[config.mk]
export PLATFORM = ihp-sg13g2
export DESIGN_NAME = instr_fetch
export DESIGN_NICKNAME = d
export VERILOG_FILES = /design/src/rtl/instr_fetch.sv
export SDC_FILE = /design/constraint.sdc
export NUM_CORES = 1
export LEC_CHECK = 0
export BUFFER_PORTS_ARGS = -buffer_cell sg13g2_buf_2
export CAP_MARGIN = 20
export CORE_ASPECT_RATIO = 1.1
export CORE_UTILIZATION = 55
export CTS_CLUSTER_DIAMETER = 150
export DETAILED_ROUTE_END_ITERATION = 16
export GPL_TIMING_DRIVEN = 0
export PLACE_DENSITY = 0.83
export SETUP_SLACK_MARGIN = 0.3
export SYNTH_ARGS = -nofsm -noshare
export SYNTH_HDL_FRONTEND = slang
export SYNTH_SLANG_ARGS = --single-unit
[constraint.sdc]
create_clock -name clk -period 4.81 [get_ports clk]
set_clock_uncertainty 0.15 [all_clocks]
set_input_delay 0.962 -clock clk [delete_from_list [all_inputs] [get_ports clk]]
set_output_delay 0.962 -clock clk [all_outputs]
set_load 0.01 [all_outputs]
[src/rtl/instr_fetch.sv]
// rtl/instr_fetch.sv - MIPS fetch stage: PC, req/ready imem handshake, next-PC select
// Optional jump target logic: define IFETCH_JUMP_EN.
module instr_fetch #(
    parameter logic [31:0] RESET_PC = 32'h0000_0000
) (
    input  logic        clk,
    input  logic        rst_n,
    output logic        imem_req,
    output logic [31:0] imem_addr,
    input  logic        imem_ready,
    input  logic [31:0] imem_rdata,
    output logic [31:0] InstrReg,
    output logic        instr_valid,
    output logic [31:0] pc_out,
    input  logic        stall,
    input  logic        branch,
    input  logic        zero,
    input  logic        jump,
    input  logic [15:0] const_imm,
    input  logic [25:0] address,
    output logic [31:0] fetch_count
);

    typedef enum logic [1:0] {
        ST_IDLE  = 2'd0,
        ST_REQ   = 2'd1,
        ST_VALID = 2'd2
    } state_t;

    state_t      state_q, state_d;
    logic [31:0] pc_q, pc_d;
    logic [31:0] instr_q, instr_d;
    logic        valid_q, valid_d;
    logic [31:0] pc_out_q, pc_out_d;
    logic [31:0] count_q, count_d;

    logic [31:0] pc4;
    logic [31:0] branch_off;
    logic [31:0] next_pc;

    assign pc4        = pc_q + 32'd4;
    assign branch_off = {{14{const_imm[15]}}, const_imm, 2'b00};

`ifdef IFETCH_JUMP_EN
    always_comb begin
        next_pc = pc4;
        if (jump) begin
            next_pc = {pc4[31:28], address, 2'b00};
        end else if (branch && zero) begin
            next_pc = pc4 + branch_off;
        end
    end
`else
    logic unused_jump_inputs;
    assign unused_jump_inputs = ^{jump, address};

    always_comb begin
        next_pc = pc4;
        if (branch && zero) begin
            next_pc = pc4 + branch_off;
        end
    end
`endif

    always_comb begin
        state_d  = state_q;
        pc_d     = pc_q;
        instr_d  = instr_q;
        valid_d  = valid_q;
        pc_out_d = pc_out_q;
        count_d  = count_q;
        case (state_q)
            ST_IDLE: begin
                state_d = ST_REQ;
            end
            ST_REQ: begin
                if (imem_ready) begin
                    instr_d  = imem_rdata;
                    pc_out_d = pc_q;
                    valid_d  = 1'b1;
                    count_d  = count_q + 32'd1;
                    state_d  = ST_VALID;
                end
            end
            ST_VALID: begin
                // Decoder fields only matter on the edge that leaves VALID.
                if (!stall) begin
                    pc_d    = next_pc;
                    valid_d = 1'b0;
                    state_d = ST_REQ;
                end
            end
            default: begin
                state_d = ST_IDLE;
            end
        endcase
    end

    always_ff @(posedge clk or negedge rst_n) begin
        if (!rst_n) begin
            state_q  <= ST_IDLE;
            pc_q     <= RESET_PC;
            instr_q  <= 32'd0;
            valid_q  <= 1'b0;
            pc_out_q <= 32'd0;
            count_q  <= 32'd0;
        end else begin
            state_q  <= state_d;
            pc_q     <= pc_d;
            instr_q  <= instr_d;
            valid_q  <= valid_d;
            pc_out_q <= pc_out_d;
            count_q  <= count_d;
        end
    end

    assign imem_req    = (state_q == ST_REQ);
    assign imem_addr   = pc_q;
    assign InstrReg    = instr_q;
    assign instr_valid = valid_q;
    assign pc_out      = pc_out_q;
    assign fetch_count = count_q;

endmodule

[ihp-sg13g2_excerpts/config.mk]
# From ihp-sg13g2/config.mk (excerpt)
# The design's config.mk overrides what is set with ?=.
export DONT_USE_CELLS += \
sg13g2_lgcp_1 \
sg13g2_sighold \
sg13g2_slgcp_1 \
sg13g2_dfrbp_2
export CORE_MARGIN ?= 17.5
export PLACE_DENSITY ?= 0.65
export MIN_ROUTING_LAYER    ?= Metal2
export MAX_ROUTING_LAYER    ?= Metal5
[ihp-sg13g2_excerpts/tech.lef]
# From ihp-sg13g2/lef/sg13g2_tech.lef (excerpt)
LAYER Metal1
  TYPE ROUTING ;
  DIRECTION HORIZONTAL ;
  PITCH 0.42 ;
  WIDTH 0.16 ;
END Metal1
LAYER Metal2
  TYPE ROUTING ;
  DIRECTION VERTICAL ;
  PITCH 0.48 ;
  WIDTH 0.20 ;
END Metal2
LAYER Metal3
  TYPE ROUTING ;
  DIRECTION HORIZONTAL ;
  PITCH 0.42 ;
  WIDTH 0.20 ;
END Metal3
LAYER Metal4
  TYPE ROUTING ;
  DIRECTION VERTICAL ;
  PITCH 0.48 ;
  WIDTH 0.20 ;
END Metal4
LAYER Metal5
  TYPE ROUTING ;
  DIRECTION HORIZONTAL ;
  PITCH 0.42 ;
  WIDTH 0.20 ;
END Metal5
# From ihp-sg13g2/lef/sg13g2_stdcell.lef (excerpt)
SITE CoreSite
  CLASS CORE ;
  SIZE 0.48 BY 3.78 ;
END CoreSite
[ihp-sg13g2_excerpts/setRC.tcl]
# From ihp-sg13g2/setRC.tcl (excerpt)
# Resistance in kohm and capacitance in pF, per um of wire. Final timing uses extracted values instead.
set_layer_rc -layer Metal2 -resistance 2.53519E-03 -capacitance 1.69121E-04
set_layer_rc -layer Metal3 -resistance 1.54329E-03 -capacitance 1.82832E-04
set_layer_rc -layer Metal4 -resistance 6.31424E-04 -capacitance 1.66454E-04
set_layer_rc -layer Metal5 -resistance 6.84051E-04 -capacitance 8.57431E-05
set_wire_rc -signal -resistance 2.07259E-03 -capacitance 1.73072E-04
set_wire_rc -clock -resistance 2.48603E-03 -capacitance 1.44812E-04
[ihp-sg13g2_excerpts/cells.lib]
/* Excerpt of the cell library that the flow read, with its values unchanged. It holds, for a
   selection of cell families, the type with the most instances after synthesis of run 1. It also
   covers part of the worst setup path after layout of run 1. Delay tables are given for some arcs
   of that path, cut to the rows and columns near its slews and loads. Of an arc's conditions, only
   those that set its delay on the path are kept. Everything else is left out. */
/* ihp-sg13g2/lib/sg13g2_stdcell_typ_1p20V_25C.lib */
library (sg13g2_stdcell_typ_1p20V_25C) {
  delay_model : table_lookup;
  capacitive_load_unit (1,pf);
  leakage_power_unit : "1pW";
  time_unit : "1ns";
  voltage_unit : "1V";
  nom_temperature : 25;
  nom_voltage : 1.2;
  operating_conditions (sg13g2_stdcell_typ_1p20V_25C) {
    process : 1;
    temperature : 25;
    voltage : 1.2;
  }
  lu_table_template (TIMING_DELAY_7x7ds1) {
    variable_1 : input_net_transition;
    variable_2 : total_output_net_capacitance;
  }
  cell (sg13g2_a221oi_1) {
    area : 14.5152;
    pin (Y) {
      direction : "output";
      function : "!((A1*A2)+(B1*B2)+C1)";
      timing () {
        related_pin : "C1";
        timing_sense : negative_unate;
        timing_type : combinational;
        when : "(!A1 * !A2 * B1 * !B2)";
        cell_fall (TIMING_DELAY_7x7ds1) {
          index_1 ("0.0186, 0.0966");
          index_2 ("0.001, 0.0234, 0.039");
          values ( \
            "0.0251661, 0.0766591, 0.111326", \
            "0.0502462, 0.123242, 0.160686" \
          );
        }
      }
    }
    pin (A1) {
      direction : "input";
      capacitance : 0.00296655;
      rise_capacitance : 0.00294125;
      fall_capacitance : 0.00299185;
    }
    pin (A2) {
      direction : "input";
      capacitance : 0.00300247;
      rise_capacitance : 0.00305076;
      fall_capacitance : 0.00295419;
    }
    pin (B1) {
      direction : "input";
      capacitance : 0.00292453;
      rise_capacitance : 0.00291621;
      fall_capacitance : 0.00293285;
    }
    pin (B2) {
      direction : "input";
      capacitance : 0.00302059;
      rise_capacitance : 0.00308525;
      fall_capacitance : 0.00295594;
    }
    pin (C1) {
      direction : "input";
      capacitance : 0.0028559;
      rise_capacitance : 0.00293337;
      fall_capacitance : 0.00277843;
    }
  }
  cell (sg13g2_buf_1) {
    area : 7.2576;
    cell_leakage_power : 110.317;
    pin (X) {
      direction : "output";
      function : "A";
    }
    pin (A) {
      direction : "input";
      capacitance : 0.00226339;
      rise_capacitance : 0.00229273;
      fall_capacitance : 0.00223405;
    }
  }
  cell (sg13g2_buf_4) {
    area : 14.5152;
    pin (X) {
      direction : "output";
      function : "A";
      timing () {
        related_pin : "A";
        timing_sense : positive_unate;
        timing_type : combinational;
        cell_fall (TIMING_DELAY_7x7ds1) {
          index_1 ("0.0966, 0.174, 0.3294, 0.6408");
          index_2 ("0.001, 0.0936");
          values ( \
            "0.0998451, 0.165055", \
            "0.124525, 0.191821", \
            "0.159644, 0.231784", \
            "0.206049, 0.287523" \
          );
        }
      }
    }
    pin (A) {
      direction : "input";
      capacitance : 0.00370215;
      rise_capacitance : 0.0038592;
      fall_capacitance : 0.00354511;
    }
  }
  cell (sg13g2_dfrbpq_1) {
    area : 48.9888;
    cell_leakage_power : 510.516;
    pin (Q) {
      direction : "output";
      function : "IQ";
    }
    pin (CLK) {
      direction : "input";
      capacitance : 0.00276968;
      rise_capacitance : 0.00296935;
      fall_capacitance : 0.00253673;
    }
    pin (D) {
      direction : "input";
      capacitance : 0.00141962;
      rise_capacitance : 0.00140953;
      fall_capacitance : 0.00142972;
    }
    pin (RESET_B) {
      direction : "input";
      capacitance : 0.00508666;
      rise_capacitance : 0.00509659;
      fall_capacitance : 0.00507838;
    }
    ff (IQ,IQN) {
      clear : "RESET_B'";
      clocked_on : "CLK";
      next_state : "D";
    }
  }
  cell (sg13g2_nand4_1) {
    area : 10.8864;
    pin (Y) {
      direction : "output";
      function : "!(A*B*C*D)";
      timing () {
        related_pin : "A";
        timing_sense : negative_unate;
        timing_type : combinational;
        cell_fall (TIMING_DELAY_7x7ds1) {
          index_1 ("0.0186, 0.0966, 0.174");
          index_2 ("0.001, 0.0234");
          values ( \
            "0.0571422, 0.23621", \
            "0.0832838, 0.269501", \
            "0.101703, 0.302745" \
          );
        }
      }
    }
    pin (A) {
      direction : "input";
      capacitance : 0.00287103;
      rise_capacitance : 0.00290247;
      fall_capacitance : 0.00283958;
    }
    pin (B) {
      direction : "input";
      capacitance : 0.00301034;
      rise_capacitance : 0.00310698;
      fall_capacitance : 0.00291369;
    }
    pin (C) {
      direction : "input";
      capacitance : 0.00302907;
      rise_capacitance : 0.00313842;
      fall_capacitance : 0.00291972;
    }
    pin (D) {
      direction : "input";
      capacitance : 0.00299934;
      rise_capacitance : 0.00312127;
      fall_capacitance : 0.00287742;
    }
  }
  cell (sg13g2_nor4_2) {
    area : 21.7728;
    pin (Y) {
      direction : "output";
      function : "!(A+B+C+D)";
      timing () {
        related_pin : "B";
        timing_sense : negative_unate;
        timing_type : combinational;
        cell_rise (TIMING_DELAY_7x7ds1) {
          index_1 ("0.0186, 0.0966, 0.174, 0.3294");
          index_2 ("0.001, 0.0468");
          values ( \
            "0.106402, 0.381209", \
            "0.131772, 0.407908", \
            "0.148284, 0.429142", \
            "0.171035, 0.469407" \
          );
        }
      }
    }
    pin (A) {
      direction : "input";
      capacitance : 0.00575888;
      rise_capacitance : 0.00569235;
      fall_capacitance : 0.0058254;
    }
    pin (B) {
      direction : "input";
      capacitance : 0.00571716;
      rise_capacitance : 0.00569981;
      fall_capacitance : 0.0057345;
    }
    pin (C) {
      direction : "input";
      capacitance : 0.00567206;
      rise_capacitance : 0.00570015;
      fall_capacitance : 0.00564397;
    }
    pin (D) {
      direction : "input";
      capacitance : 0.00553397;
      rise_capacitance : 0.00571868;
      fall_capacitance : 0.00534926;
    }
  }
  cell (sg13g2_o21ai_1) {
    area : 9.072;
    cell_leakage_power : 126.64;
    pin (Y) {
      direction : "output";
      function : "!((A1+A2)*B1)";
      timing () {
        related_pin : "A1";
        timing_sense : negative_unate;
        timing_type : combinational;
        cell_rise (TIMING_DELAY_7x7ds1) {
          index_1 ("0.0186, 0.0966");
          index_2 ("0.001, 0.0234");
          values ( \
            "0.0668415, 0.223627", \
            "0.0953483, 0.256032" \
          );
        }
      }
    }
    pin (A1) {
      direction : "input";
      capacitance : 0.00337155;
      rise_capacitance : 0.00346418;
      fall_capacitance : 0.00327892;
    }
    pin (A2) {
      direction : "input";
      capacitance : 0.0033406;
      rise_capacitance : 0.00352754;
      fall_capacitance : 0.00315366;
    }
    pin (B1) {
      direction : "input";
      capacitance : 0.00320963;
      rise_capacitance : 0.00329962;
      fall_capacitance : 0.00311964;
    }
  }
}
## Word level (Yosys, flattened, before mapping)

Index checks and enable logic that the tools add are counted.

| word-level totals | value |
|---|---|
| flip-flop bits (word level) | 131 |
| input port bits | 81 |
| output and inout bits | 130 |
| word-level logic and storage cells | 28 |

| operators by class | value |
|---|---|
| add/sub/neg operators | 3 |
| equality and inequality tests | 4 |
| muxes and demuxes | 7 |
| bitwise operators | 1 |
| reduce and logical (&&, ||, !) cells | 7 |

Operators by type and width:

| kind | count |
|---|---|
| $add 32x1->32 const B | 1 |
| $add 32x3->32 const B | 1 |
| $add 32x32->32 | 1 |
| $mux 32 | 1 |
| $pmux 2 s3 | 1 |
| $reduce_and 2->1 | 3 |
| $mux 2 | 2 |
| $reduce_and 3->1 | 1 |
| $eq 2x1->1 const B | 1 |
| $eq 2x2->1 const B | 1 |
| $logic_not 2->1 | 1 |
| $mux 1 | 2 |
| $ne 2x1->1 const B | 1 |
| $ne 2x2->1 const B | 1 |
| $pmux 1 s2 | 1 |
| $reduce_bool 2->1 | 1 |
| $logic_and 1x1->1 | 1 |
| $not 1->1 | 1 |

## Depth between registers and ports, before layout

Gate-level depths: netlist of run 1.

| logic depth | value |
|---|---|
| word-level depth | 3 |
| gate-level depth with buffers | 17 |
| mapped depth without buffers | 12 |

## Least setup slack after synthesis of run 1

OpenSTA, ideal clock, no wires.

| timing | value |
|---|---|
| path kind | input to register |
| start | in const_imm[0] |
| end | reg pc_q[29], in the netlist imem_addr[29] |
| setup time | 124 ps |
| arrival time | 2983 ps |
| required time | 4536 ps |
| path slack | 1553 ps |
| stages | 16 |
| path buffers | 4 |
| path through | buf_1 > o21ai_1 > a221oi_1 > buf_1 > a221oi_1 > or4_1 > a221oi_1 > buf_4 > o21ai_1 > a221oi_1 > nand4_1 > a22oi_1 > buf_2 > a21o_1 > a22oi_1 > xnor2_1 |

| between the ends | value |
|---|---|
| cells in the longest elaborated chain, start to end | 2 |

RTL lines:

| item | RTL line | RTL |
|---|---|---|
| start: declaration | 19 | `input logic [15:0] const_imm,` |
| $add 32x32->32 | 60 | `next_pc = pc4 + branch_off;` |
| $mux 32 | 59 | `if (branch && zero) begin` |
| end signal: assignment | 109 | `pc_q <= pc_d;` |
| end: declaration | 31 | `logic [31:0] pc_q, pc_d;` |

Every way passes these cells.
A chain may end at the register's enable or synchronous reset.

## Worst setup path after layout of run 1

| timing | value |
|---|---|
| start | reg pc_q[2], in the netlist imem_addr[2] |
| end | reg pc_q[23], in the netlist imem_addr[23] |

| between the ends | value |
|---|---|
| cells in the longest elaborated chain, start to end | 3 |

RTL lines:

| item | RTL line | RTL |
|---|---|---|
| $add 32x3->32 (*) | 41 | `assign pc4 = pc_q + 32'd4;` |
| $add 32x32->32 | 60 |  |
| $mux 32 (*) | 59 |  |

Mark *: on every way between the ends. The rest lies on a longest branch, timed or not.

## The excerpt's cells in the synthesized netlist of run 1

Instances and area:

| cell | count | area of all instances (um^2) |
|---|---|---|
| dfrbpq_1 | 127 | 6221.6 |
| o21ai_1 | 65 | 589.7 |
| buf_1 | 63 | 457.2 |
| a221oi_1 | 17 | 246.8 |
| nand4_1 | 17 | 185.1 |
| nor4_2 | 2 | 43.5 |
| buf_4 | 2 | 29.0 |
| other types (28) | 515 | 5698.6 |
| all cells | 808 | 13471.5 |

## Worst setup path after layout of run 1, arc by arc

Loads are pin plus wire capacitance. Wire resistance can move a delay away from a plain table lookup.

| launch | value |
|---|---|
| path kind | register to register |
| launch clock arrival | 0.3561 ns |

Arc by arc:

| cell | pins | edge in and out | wire delay to the input (ns) | input slew (ns) | fanout | output load (pF) | arc delay (ns) |
|---|---|---|---|---|---|---|---|
| dfrbpq_1 | CLK->Q | rise->rise | 0.0000 | 0.0235 | 2 | 0.0166 | 0.2040 |
| buf_8 | A->X | rise->rise | 0.0001 | 0.0753 | 3 | 0.0150 | 0.0889 |
| buf_1 | A->X | rise->rise | 0.0002 | 0.0236 | 8 | 0.0330 | 0.1439 |
| nand4_1 | A->Y | rise->fall | 0.0007 | 0.1401 | 3 | 0.0225 | 0.2799 |
| buf_4 | A->X | fall->fall | 0.0004 | 0.2789 | 3 | 0.0117 | 0.1564 |
| buf_1 | A->X | fall->fall | 0.0000 | 0.0354 | 8 | 0.0448 | 0.1624 |
| nor4_2 | B->Y | fall->rise | 0.0008 | 0.1430 | 4 | 0.0222 | 0.2709 |
| buf_2 | A->X | rise->rise | 0.0005 | 0.2452 | 3 | 0.0118 | 0.1514 |
| buf_1 | A->X | rise->rise | 0.0000 | 0.0437 | 8 | 0.0381 | 0.1669 |
| a21oi_1 | A2->Y | rise->fall | 0.0006 | 0.1604 | 1 | 0.0076 | 0.1216 |
| o21ai_1 | A1->Y | fall->rise | 0.0001 | 0.0836 | 2 | 0.0119 | 0.1682 |
| nand2_1 | B->Y | rise->fall | 0.0002 | 0.1500 | 2 | 0.0080 | 0.1058 |
| a21o_1 | A1->X | fall->fall | 0.0000 | 0.0690 | 1 | 0.0050 | 0.1226 |
| a221oi_1 | B1->Y | fall->rise | 0.0000 | 0.0325 | 4 | 0.0203 | 0.2736 |
| nand4_1 | B->Y | rise->fall | 0.0004 | 0.3092 | 3 | 0.0145 | 0.2717 |
| a22oi_1 | A2->Y | fall->rise | 0.0003 | 0.2172 | 1 | 0.0040 | 0.1375 |
| buf_2 | A->X | rise->rise | 0.0000 | 0.0897 | 8 | 0.0411 | 0.1522 |
| a221oi_1 | C1->Y | rise->fall | 0.0006 | 0.0932 | 1 | 0.0069 | 0.0681 |
| nor3_2 | A->Y | fall->rise | 0.0000 | 0.1104 | 1 | 0.0053 | 0.1173 |
| nand4_1 | A->Y | rise->fall | 0.0000 | 0.0737 | 1 | 0.0104 | 0.1531 |

| end of the path | value |
|---|---|
| arrival time | 3.6777 ns |
| required time | 4.8712 ns |
| path slack | 1.1935 ns |

==> results of run 1 <==
[area by class of cell]
class	instances	share of cell area
timing repair buffer	228	0.116
tie	4	0.00171
clock buffer	49	0.0887
clock inverter	1	0.000321
multi-input combinational	576	0.379
buffer	81	0.0406
inverter	23	0.00738
sequential	127	0.367
[per-layer routing]
| layer | global-route usage | up-vias | wire, um |
|---|---|---|---|
| Metal1 | - | 3476 | - |
| Metal2 | 0.295 | 3253 | 16400 |
| Metal3 | 0.183 | 247 | 14500 |
| Metal4 | 0.00784 | 4 | 1580 |
| Metal5 | 0 | - | 13 |
[metrics by stage]
step                instances  area, sq um  power [mW]  setup WS (ns)
floorplan                 811        13500        2.85           1.55
global placement          980        15000        3.32           1.17
detailed placement       1039        15500        3.39           1.06
CTS                      1089        17000        4.80           1.24
global route             1089        17000        5.01          0.924
finish                   1089        17000        4.80           1.19
[sequential cells by signal (all words and copies together), names as in the netlist]
register and flops:
instr_valid 1, imem_addr 30, pc_out 30, state_q 2, fetch_count 32, InstrReg 32
[worst max-delay path, cell delays in order, from the launching register on]
cell	delay [ns]
dfrbpq_1	0.20
buf_8	0.09
buf_1	0.14
nand4_1	0.28
buf_4	0.16
buf_1	0.16
nor4_2	0.27
buf_2	0.15
buf_1	0.17
a21oi_1	0.12
o21ai_1	0.17
nand2_1	0.11
a21o_1	0.12
a221oi_1	0.27
nand4_1	0.27
a22oi_1	0.14
buf_2	0.15
a221oi_1	0.07
nor3_2	0.12
nand4_1	0.15
[Yosys cell counts]
library cell,n
buf_2,12
nor2_1,43
o21ai_1,65
or4_1,5
nand2_1,61
and3_1,8
nor2b_1,5
nand3_1,28
buf_8,4
nand2_2,1
buf_4,2
nor3_2,4
nor3_1,22
nand3b_1,8
and4_1,8
and2_1,28
buf_1,63
nor4_2,2
tielo,1
mux4_1,1
or3_1,7
xnor2_1,56
inv_1,23
dfrbpq_1,127
nand4_1,17
a221oi_1,17
nor4_1,13
a21oi_1,50
nand2b_1,9
xor2_1,29
mux2_1,54
a21o_1,8
a22oi_1,12
nor2_2,1
or2_1,14
[cell families (layout without fill, tap and decap cells)]
family          after synthesis  in the layout  synth area share
mux                          55             55            0.0756
buf+inv                     104            382            0.0605
flops                       127            127             0.462
compound gates              152            152             0.113
xor+xnor                     85             85            0.0916
other cells                   1              4          0.000539
simple gates                284            284             0.197
[power by group]
part,internal (mW),total [mW],switching [mW]
clock network,0.985,1.39,0.407
registers,1.90,2.03,0.136
logic,0.641,1.37,0.731
[final timing paths]
kind	from	end	slack [ns]	depth (start not counted)
min in group asynchronous	rst_n	pc_out[28]	1.03	3
min	pc_out[27]	pc_out[27]	0.13	2
max reg2reg	imem_addr[2]	imem_addr[23]	1.19	19
max	imem_addr[2]	imem_addr[23]	1.19	19
min reg2reg	pc_out[27]	pc_out[27]	0.13	2
max in group asynchronous	rst_n	InstrReg[10]	2.88	5
==> metrics.txt, run 1 <==
I/O pins 211; Clock transition at path regs around 0.020 ns; overall die height between 150 and 200 um; CTS tree done; HPWL after DPL approximately 24000 um; crit-path max FO 8; post_cts resized 0; Slew @ Worst Pin 0.461 ns; max-fanout violation count 1; WP data arrival 3.68 ns; clock tree buffer depth 3; hold crit path type register to register; hold_ws approximately 0.13 ns; initial antenna violation count 0; largest cells by area after synthesis dfrbpq_1, mux2_1, xnor2_1; Startpoint Class register; final worst path period need 3.62 ns; Tcrit/Tclk final 0.752; Max-cap violations 0; Fin. Hold Viols 0; Port-buffer cells 169; DRT antenna net count 0; via count 6980; CTS Buf Count 49; Avg Vias per Cell 6.41; pwr/cell area between 200 and 300 nW/um^2; Core Area roughly 24000 sq um; crit end category register; Nets 1171; layout cell share with drive strength beyond 1 0.224; Synth Area per Inst approximately 17 sq um; P&R area growth vs syn 25.9%; Peak VDD IR ~2.8 mV; WL/cell 29.8 um; GRT overflow 0; starting density of the core 0.557; Well-Tap Cells 0; clk root buf buf_8; Distinct cells, synth 35; failing checks max-fanout violations; Final Wtd Congestion 0.530; Synth Cell Area 13500 sq um; Post-route DRC 0; Max-slew headroom 0.816; most frequent cells in the layout buf_2, dfrbpq_1, buf_1; Core Util, Final 0.701; fill count 1092; first-pass GRT wire length 49500 um; H-Tree Depth 5; Synth Register Bits 127; Static Leakage 585 nW; outcome finished with violations; # diodes 0; Synth Warn # 1; Synth Instances 808; post-synth top area cell dfrbpq_1; WS Path Type register to register; critical path required time 4.87 ns; number of global-route vias before repair just under 7000; worst-skew pair later-pin latency 0.37 ns; post-synth top area share 0.462; Routed WL 32500 um; area of the multi-input gates 6430 sq um; die area 36700 sq um; post-synthesis sequential area ratio 0.462; RSZ-0062 raised after global routing false; Initial DRC Count 468; Final setup viols 0; Site Rows 43; drt first pass iters 4; clock sink count between 100 and 150; pin count of the biggest net entering global routing 17; GRT Util Overall 0.118; setup bufs post-CTS 0; Die X 184 um; setup TNS 0 ns; most common cell after layout, fill and taps aside buf_2; Final Max Tran Viols 0; register area 6220 sq um; Hold Buf Count CTS 0; Max Clock Freq about 280 MHz
No activity file was read; power rests on OpenSTA's default activity.
==> inputs of run 2 (changes only) <==
Clock period 4.81 ns to 3.8 ns, I/O delays scaled along.
==> metrics.txt, run 2 (same netlist as run 1, synthesis figures left out) <==
via count 6985 (+0.072%); R2R cell count 21 (+2); Port-buffer cells 169 (unchanged); Fin. Hold Viols 0 (unchanged); critical path required time 3.88 ns (-0.99 ns); starting density of the core 0.557 (unchanged); Site Rows 43 (unchanged); Die X 184 um (unchanged); Metal2 wire length 16300 um (-0.38%); hold crit path type register to register; most common cell after layout, fill and taps aside buf_2; DRT antenna net count 0 (unchanged); # diodes 0 (unchanged); Post-route DRC 0 (unchanged); setup TNS 0 ns (unchanged); WL/cell 29.7 um (-0.31%); pin count of the biggest net entering global routing 17 (unchanged); Core Area 24200 sq um (unchanged); failing checks max-fanout violations; Startpoint Class input pin; Peak VDD IR 3.67 mV (+32%); Reg-to-Reg End imem_addr[23]; WL Metal3 14500 um (about the same); Final Max Tran Viols 0 (unchanged); Tcrit/Tclk final 0.857; Core Util, Final 0.703 (+0.00135); Well-Tap Cells 0 (unchanged); reg2reg setup slack 0.58 ns (-0.61 ns); Slew @ Worst Pin 0.461 ns (unchanged); Routed WL 32500 um (about the same); Initial DRC Count 455 (-2.8%); die area 36700 sq um (unchanged); WP data arrival 3.34 ns (-0.34 ns); WS Path Type input pin to register; layout cell share with drive strength beyond 1 0.225 (+0.00101); H-Tree Depth 5 (unchanged); Final setup viols 0 (unchanged); clock sink count 127 (unchanged); crit path capture fetch_count[27]; most frequent cells in the layout buf_2, dfrbpq_1, buf_1; Critical path origin imem_ready; outcome finished with violations; Nets 1175 (+0.34%); Max-cap violations 0 (unchanged); post_cts resized 0 (unchanged); first-pass GRT wire length 49500 um (about the same); clock tree buffer depth 3 (unchanged); GRT Util Overall 0.118 (about the same); CTS Buf Count 49 (unchanged); Clock transition at path regs 0.02 ns (about the same); Routed Metal4 length 1680 um (+6.3%); P&R area growth vs syn 26.2%; clk root buf buf_8; GRT overflow 0 (unchanged); worst-skew pair later-pin latency 0.37 ns (about the same); max-fanout violation count 1 (unchanged); Avg Vias per Cell 6.39 (-0.29%); crit end category register; Max-slew headroom 0.816 (unchanged); initial antenna violation count 0 (unchanged); final worst path period need 3.26 ns; crit-path max FO 5 (-3); Static Leakage 584 nW (-0.24%); number of global-route vias before repair 6962 (+0.057%); Final Wtd Congestion 0.530 (unchanged); RSZ-0062 raised after global routing false; HPWL after DPL 24000 um (unchanged); CTS tree done; total power 6.07 mW (+27%); Hold Buf Count CTS 0 (unchanged); worst r2r src imem_addr[2]; drt first pass iters 5 (+1); overall die height 199 um (unchanged); Max Clock Freq 307 MHz; I/O pins 211 (unchanged); pwr/cell area 357 nW/um^2 (+26%)
-- run 2: worst min-delay path by stage --
stage / depth (start not counted) / end / start / slack (ns)
finish: 2 / pc_out[27] / pc_out[27] / 0.13
global route: 2 / pc_out[11] / pc_out[11] / 0.15
CTS: 2 / pc_out[27] / pc_out[27] / 0.13
detailed placement: 2 / pc_out[27] / pc_out[27] / 0.13
global placement: 1 / fetch_count[31] / fetch_count[31] / 0.12
floorplan: 1 / fetch_count[31] / fetch_count[31] / 0.14
-- run 2: critical path, cell delays in order --
cell	delay, ns
buf_2	0.06
nand3b_1	0.07
buf_2	0.10
nor4_1	0.39
nand4_1	0.28
nor2_1	0.21
and4_1	0.23
and2_1	0.15
and3_1	0.19
and3_1	0.15
buf_1	0.13
and4_1	0.18
buf_2	0.10
nand2_1	0.10
nor2_1	0.11
xnor2_1	0.11
-- run 2: per-layer routing --
| metal | share of wire | vias to the layer above | track usage |
|---|---|---|---|
| Metal4 | 0.052 | 2 | 0.00784 |
| Metal1 | - | 3481 | - |
| Metal5 | 0.00018 | - | 0 |
| Metal3 | 0.45 | 246 | 0.183 |
| Metal2 | 0.50 | 3256 | 0.295 |
-- run 2: where the power goes --
group          switching [mW]  internal [mW]
clock network           0.515           1.25
registers               0.173           2.40
logic                   0.925          0.815
-- run 2: metrics by stage --
step	instance area [sq um]	cells	setup slack [ns]	hold slack [ns]
finish	17000	1093	0.543	0.131
global route	17000	1093	0.358	0.148
floorplan	13500	811	0.745	0.136
global placement	15000	980	0.360	0.121
detailed placement	15500	1039	0.244	0.126
CTS	17000	1090	0.358	0.133
-- run 2: layout make-up --
class	instances	area (sq um)
fillers	1089	7190
multi-input cells	576	6430
flip-flops and latches	127	6220
repair buffers	232	1990
clock buffers	49	1500
plain buffers	81	689
inverters	23	125
tie cells	4	29.0
clock inverters	1	5.44
-- run 2: timing repair --
item                                    in CTS  in global routing
setup buffers                                1                  3
pin swaps                                    1                  3
endpoints found under the setup margin       2                  9
==> inputs of run 3 (changes only) <==
Settings changed: CORE_MARGIN set to 20.
==> metrics.txt, run 3 (same netlist as run 1, synthesis figures left out) <==
Internal 4.46 mW (about the same); Core Area 23600 sq um (-2.3%); Max Clock Freq 311 MHz (+1.2%); WP data arrival 3.30 ns (-0.04 ns); worst-skew pair later-pin latency 0.37 ns (about the same); Port-buffer cells 169 (unchanged); Final setup viols 0 (unchanged); pin count of the biggest net entering global routing 17 (unchanged); hold_sp pc_out[22]; hold crit path type register to register; clock sink count 127 (unchanged); register area 6220 sq um (unchanged); hold_ws 0.137 ns (+0.00565 ns); CTS tree done; crit path cell chain buf_2 -> nand3b_1 -> buf_2 -> nor4_1 -> nand4_1 -> nor2_1 -> and4_1 -> and2_1 -> and3_1 -> and3_1 -> buf_1 -> and2_1 -> and2_1 -> nand3_1 -> xnor2_1; Routed WL 33500 um (+2.9%); setup TNS 0 ns (unchanged); crit-path max FO 5 (unchanged); Peak VDD IR 7.54 mV (+110%); Tcrit/Tclk final 0.847 (-0.00998); Slew @ Worst Pin 0.471 ns (+0.00989 ns); CP max stage delay 0.40 ns (about the same); WS Path Type input pin to register; worst r2r src imem_addr[2]; pwr/cell area 359 nW/um^2 (+0.47%); crit end category register; failing checks max-fanout violations; DRT antenna net count 0 (unchanged); critical path required time 3.88 ns (about the same); sw power 1.64 mW (+1.7%); total power 6.10 mW (+0.46%); Final Max Tran Viols 0 (unchanged); Well-Tap Cells 0 (unchanged); max-fanout violation count 1 (unchanged); final worst path period need 3.22 ns (-0.0379 ns); initial antenna violation count 0 (unchanged); starting density of the core 0.570 (+0.0133); reg2reg setup slack 0.59 ns (about the same); Hold Buf Count CTS 0 (unchanged); Avg Vias per Cell 6.40 (+0.17%); Initial DRC Count 481 (+5.7%); worst slack, placed 0.269 ns (+0.0249 ns); HPWL after DPL 25300 um (+5.4%); fin cells 1093 (unchanged); Fin. Hold Viols 0 (unchanged); H-Tree Depth 5 (unchanged); dpl cells 1040 (+0.096%); drt first pass iters 6 (+1); via count 6997 (+0.17%); Nets 1175 (unchanged); Clock transition at path regs 0.02 ns (about the same); post-route worst setup slack 0.581 ns (+0.0379 ns); # diodes 0 (unchanged); fill count 1065 (-2.2%); I/O pins 211 (unchanged); Reg-to-Reg End imem_addr[28]; GRT Util Overall 0.115 (-0.00295); outcome finished with violations; critical path's top delay family simple AND/OR/NAND/NOR gates; share of power burned in registers 0.422 (about the same); Site Rows 42 (-2.3%); Die X 189 um (+2.7%); Static Leakage 544 nW (-6.9%); most common cell after layout, fill and taps aside buf_2; clock tree buffer depth 3 (unchanged); Max-cap violations 0 (unchanged); stages on the worst setup path 15 (-1); hold endpoint pc_out[22]; overall die height 204 um (+2.5%); Clk pwr share 0.288 (-0.002); CTS Buf Count 49 (unchanged); Startpoint Class input pin; number of global-route vias before repair 7002 (+0.57%); Comb pwr share 0.290 (+0.003); clk root buf buf_8; hold path cells 2 (unchanged); critical path's most frequent cell and2_1; Slowest cell on crit path nor4_1; area of the multi-input gates 6430 sq um (unchanged); layout cell share with drive strength beyond 1 0.224 (-0.000915); RSZ-0062 raised after global routing false; WL/cell 30.6 um (+2.9%); most frequent cells in the layout buf_2, dfrbpq_1, buf_1; switching share of total power 0.269 (+0.00324); GRT overflow 0 (unchanged); Max-slew headroom 0.812 (-0.00395); Post-route DRC 0 (unchanged); Buf/Inv on CP 3 (-1); R2R cell count 20 (-4.8%); die area 38600 sq um (+5.3%); Final Wtd Congestion 0.575 (+8.6%); first-pass GRT wire length 51100 um (+3.3%); P&R area growth vs syn 26.2% (about the same)
run 3: cell count changes in the layout (fill, tap and decap cells not counted):
cell,before,now
buf_1,124,125
buf_2,183,182
run 3: final cells by class:
type                            instances  share of cell area
Clock inverter                          1            0.000320
Inverter                               23             0.00737
Buffer                                 81              0.0406
Clock buffer                           49              0.0885
Tie cell                                4             0.00171
Multi-Input combinational cell        576               0.378
Sequential cell                       127               0.366
Timing Repair Buffer                  232               0.117
run 3: power groups by stage:
stage | combinational [mW] | sequential [mW] | clock (mW)
detailed placement | 1.74 | 2.58 | 0
floorplan | 0.973 | 2.64 | 0
global route | 1.93 | 2.61 | 1.83
global placement | 1.65 | 2.56 | 0
CTS | 1.77 | 2.58 | 1.76
finish | 1.77 | 2.58 | 1.76
run 3: how the worst max path moves through the flow:
stage                                  to    startpoint  slack, ns
after floorplan             imem_addr[29]  const_imm[0]       0.75
after global placement      imem_addr[23]  const_imm[0]       0.35
after detailed placement    imem_addr[23]  const_imm[7]       0.27
after CTS                   imem_addr[23]  imem_addr[2]       0.38
after global routing        imem_addr[28]  imem_addr[2]       0.34
final                     fetch_count[31]    imem_ready       0.58
run 3: worst reg2reg max path, delay by kind of cell (launching register included):
kind	cells	stage delay, ns
AND/OR/NAND/NOR	10	1.40
buffers and inverters	8	1.08
XOR/XNOR	2	0.27
flip-flops	1	0.19
run 3: per-stage QoR:
step | area (sq um) | utilization
after floorplan | 13500 | -
after global placement | 15000 | 0.636
after detailed placement | 15500 | 0.655
after CTS | 17000 | 0.719
after global routing | 17000 | 0.719
final | 17000 | 0.719
run 3: layer usage:
metal | global-route usage | wire length [um] | vias to the layer above
Metal1 | - | - | 3484
Metal2 | 0.289 | 17200 | 3279
Metal3 | 0.181 | 14900 | 234
Metal4 | 0.00311 | 1320 | 0
Metal5 | 0 | 0 | -
run 3: timing repair:
item | 4_1_cts | 5_1_grt
pin swaps | 1 | 3
setup buffers | 1 | 2
endpoints found under the setup margin | 1 | 9
gates resized for setup | 0 | 0
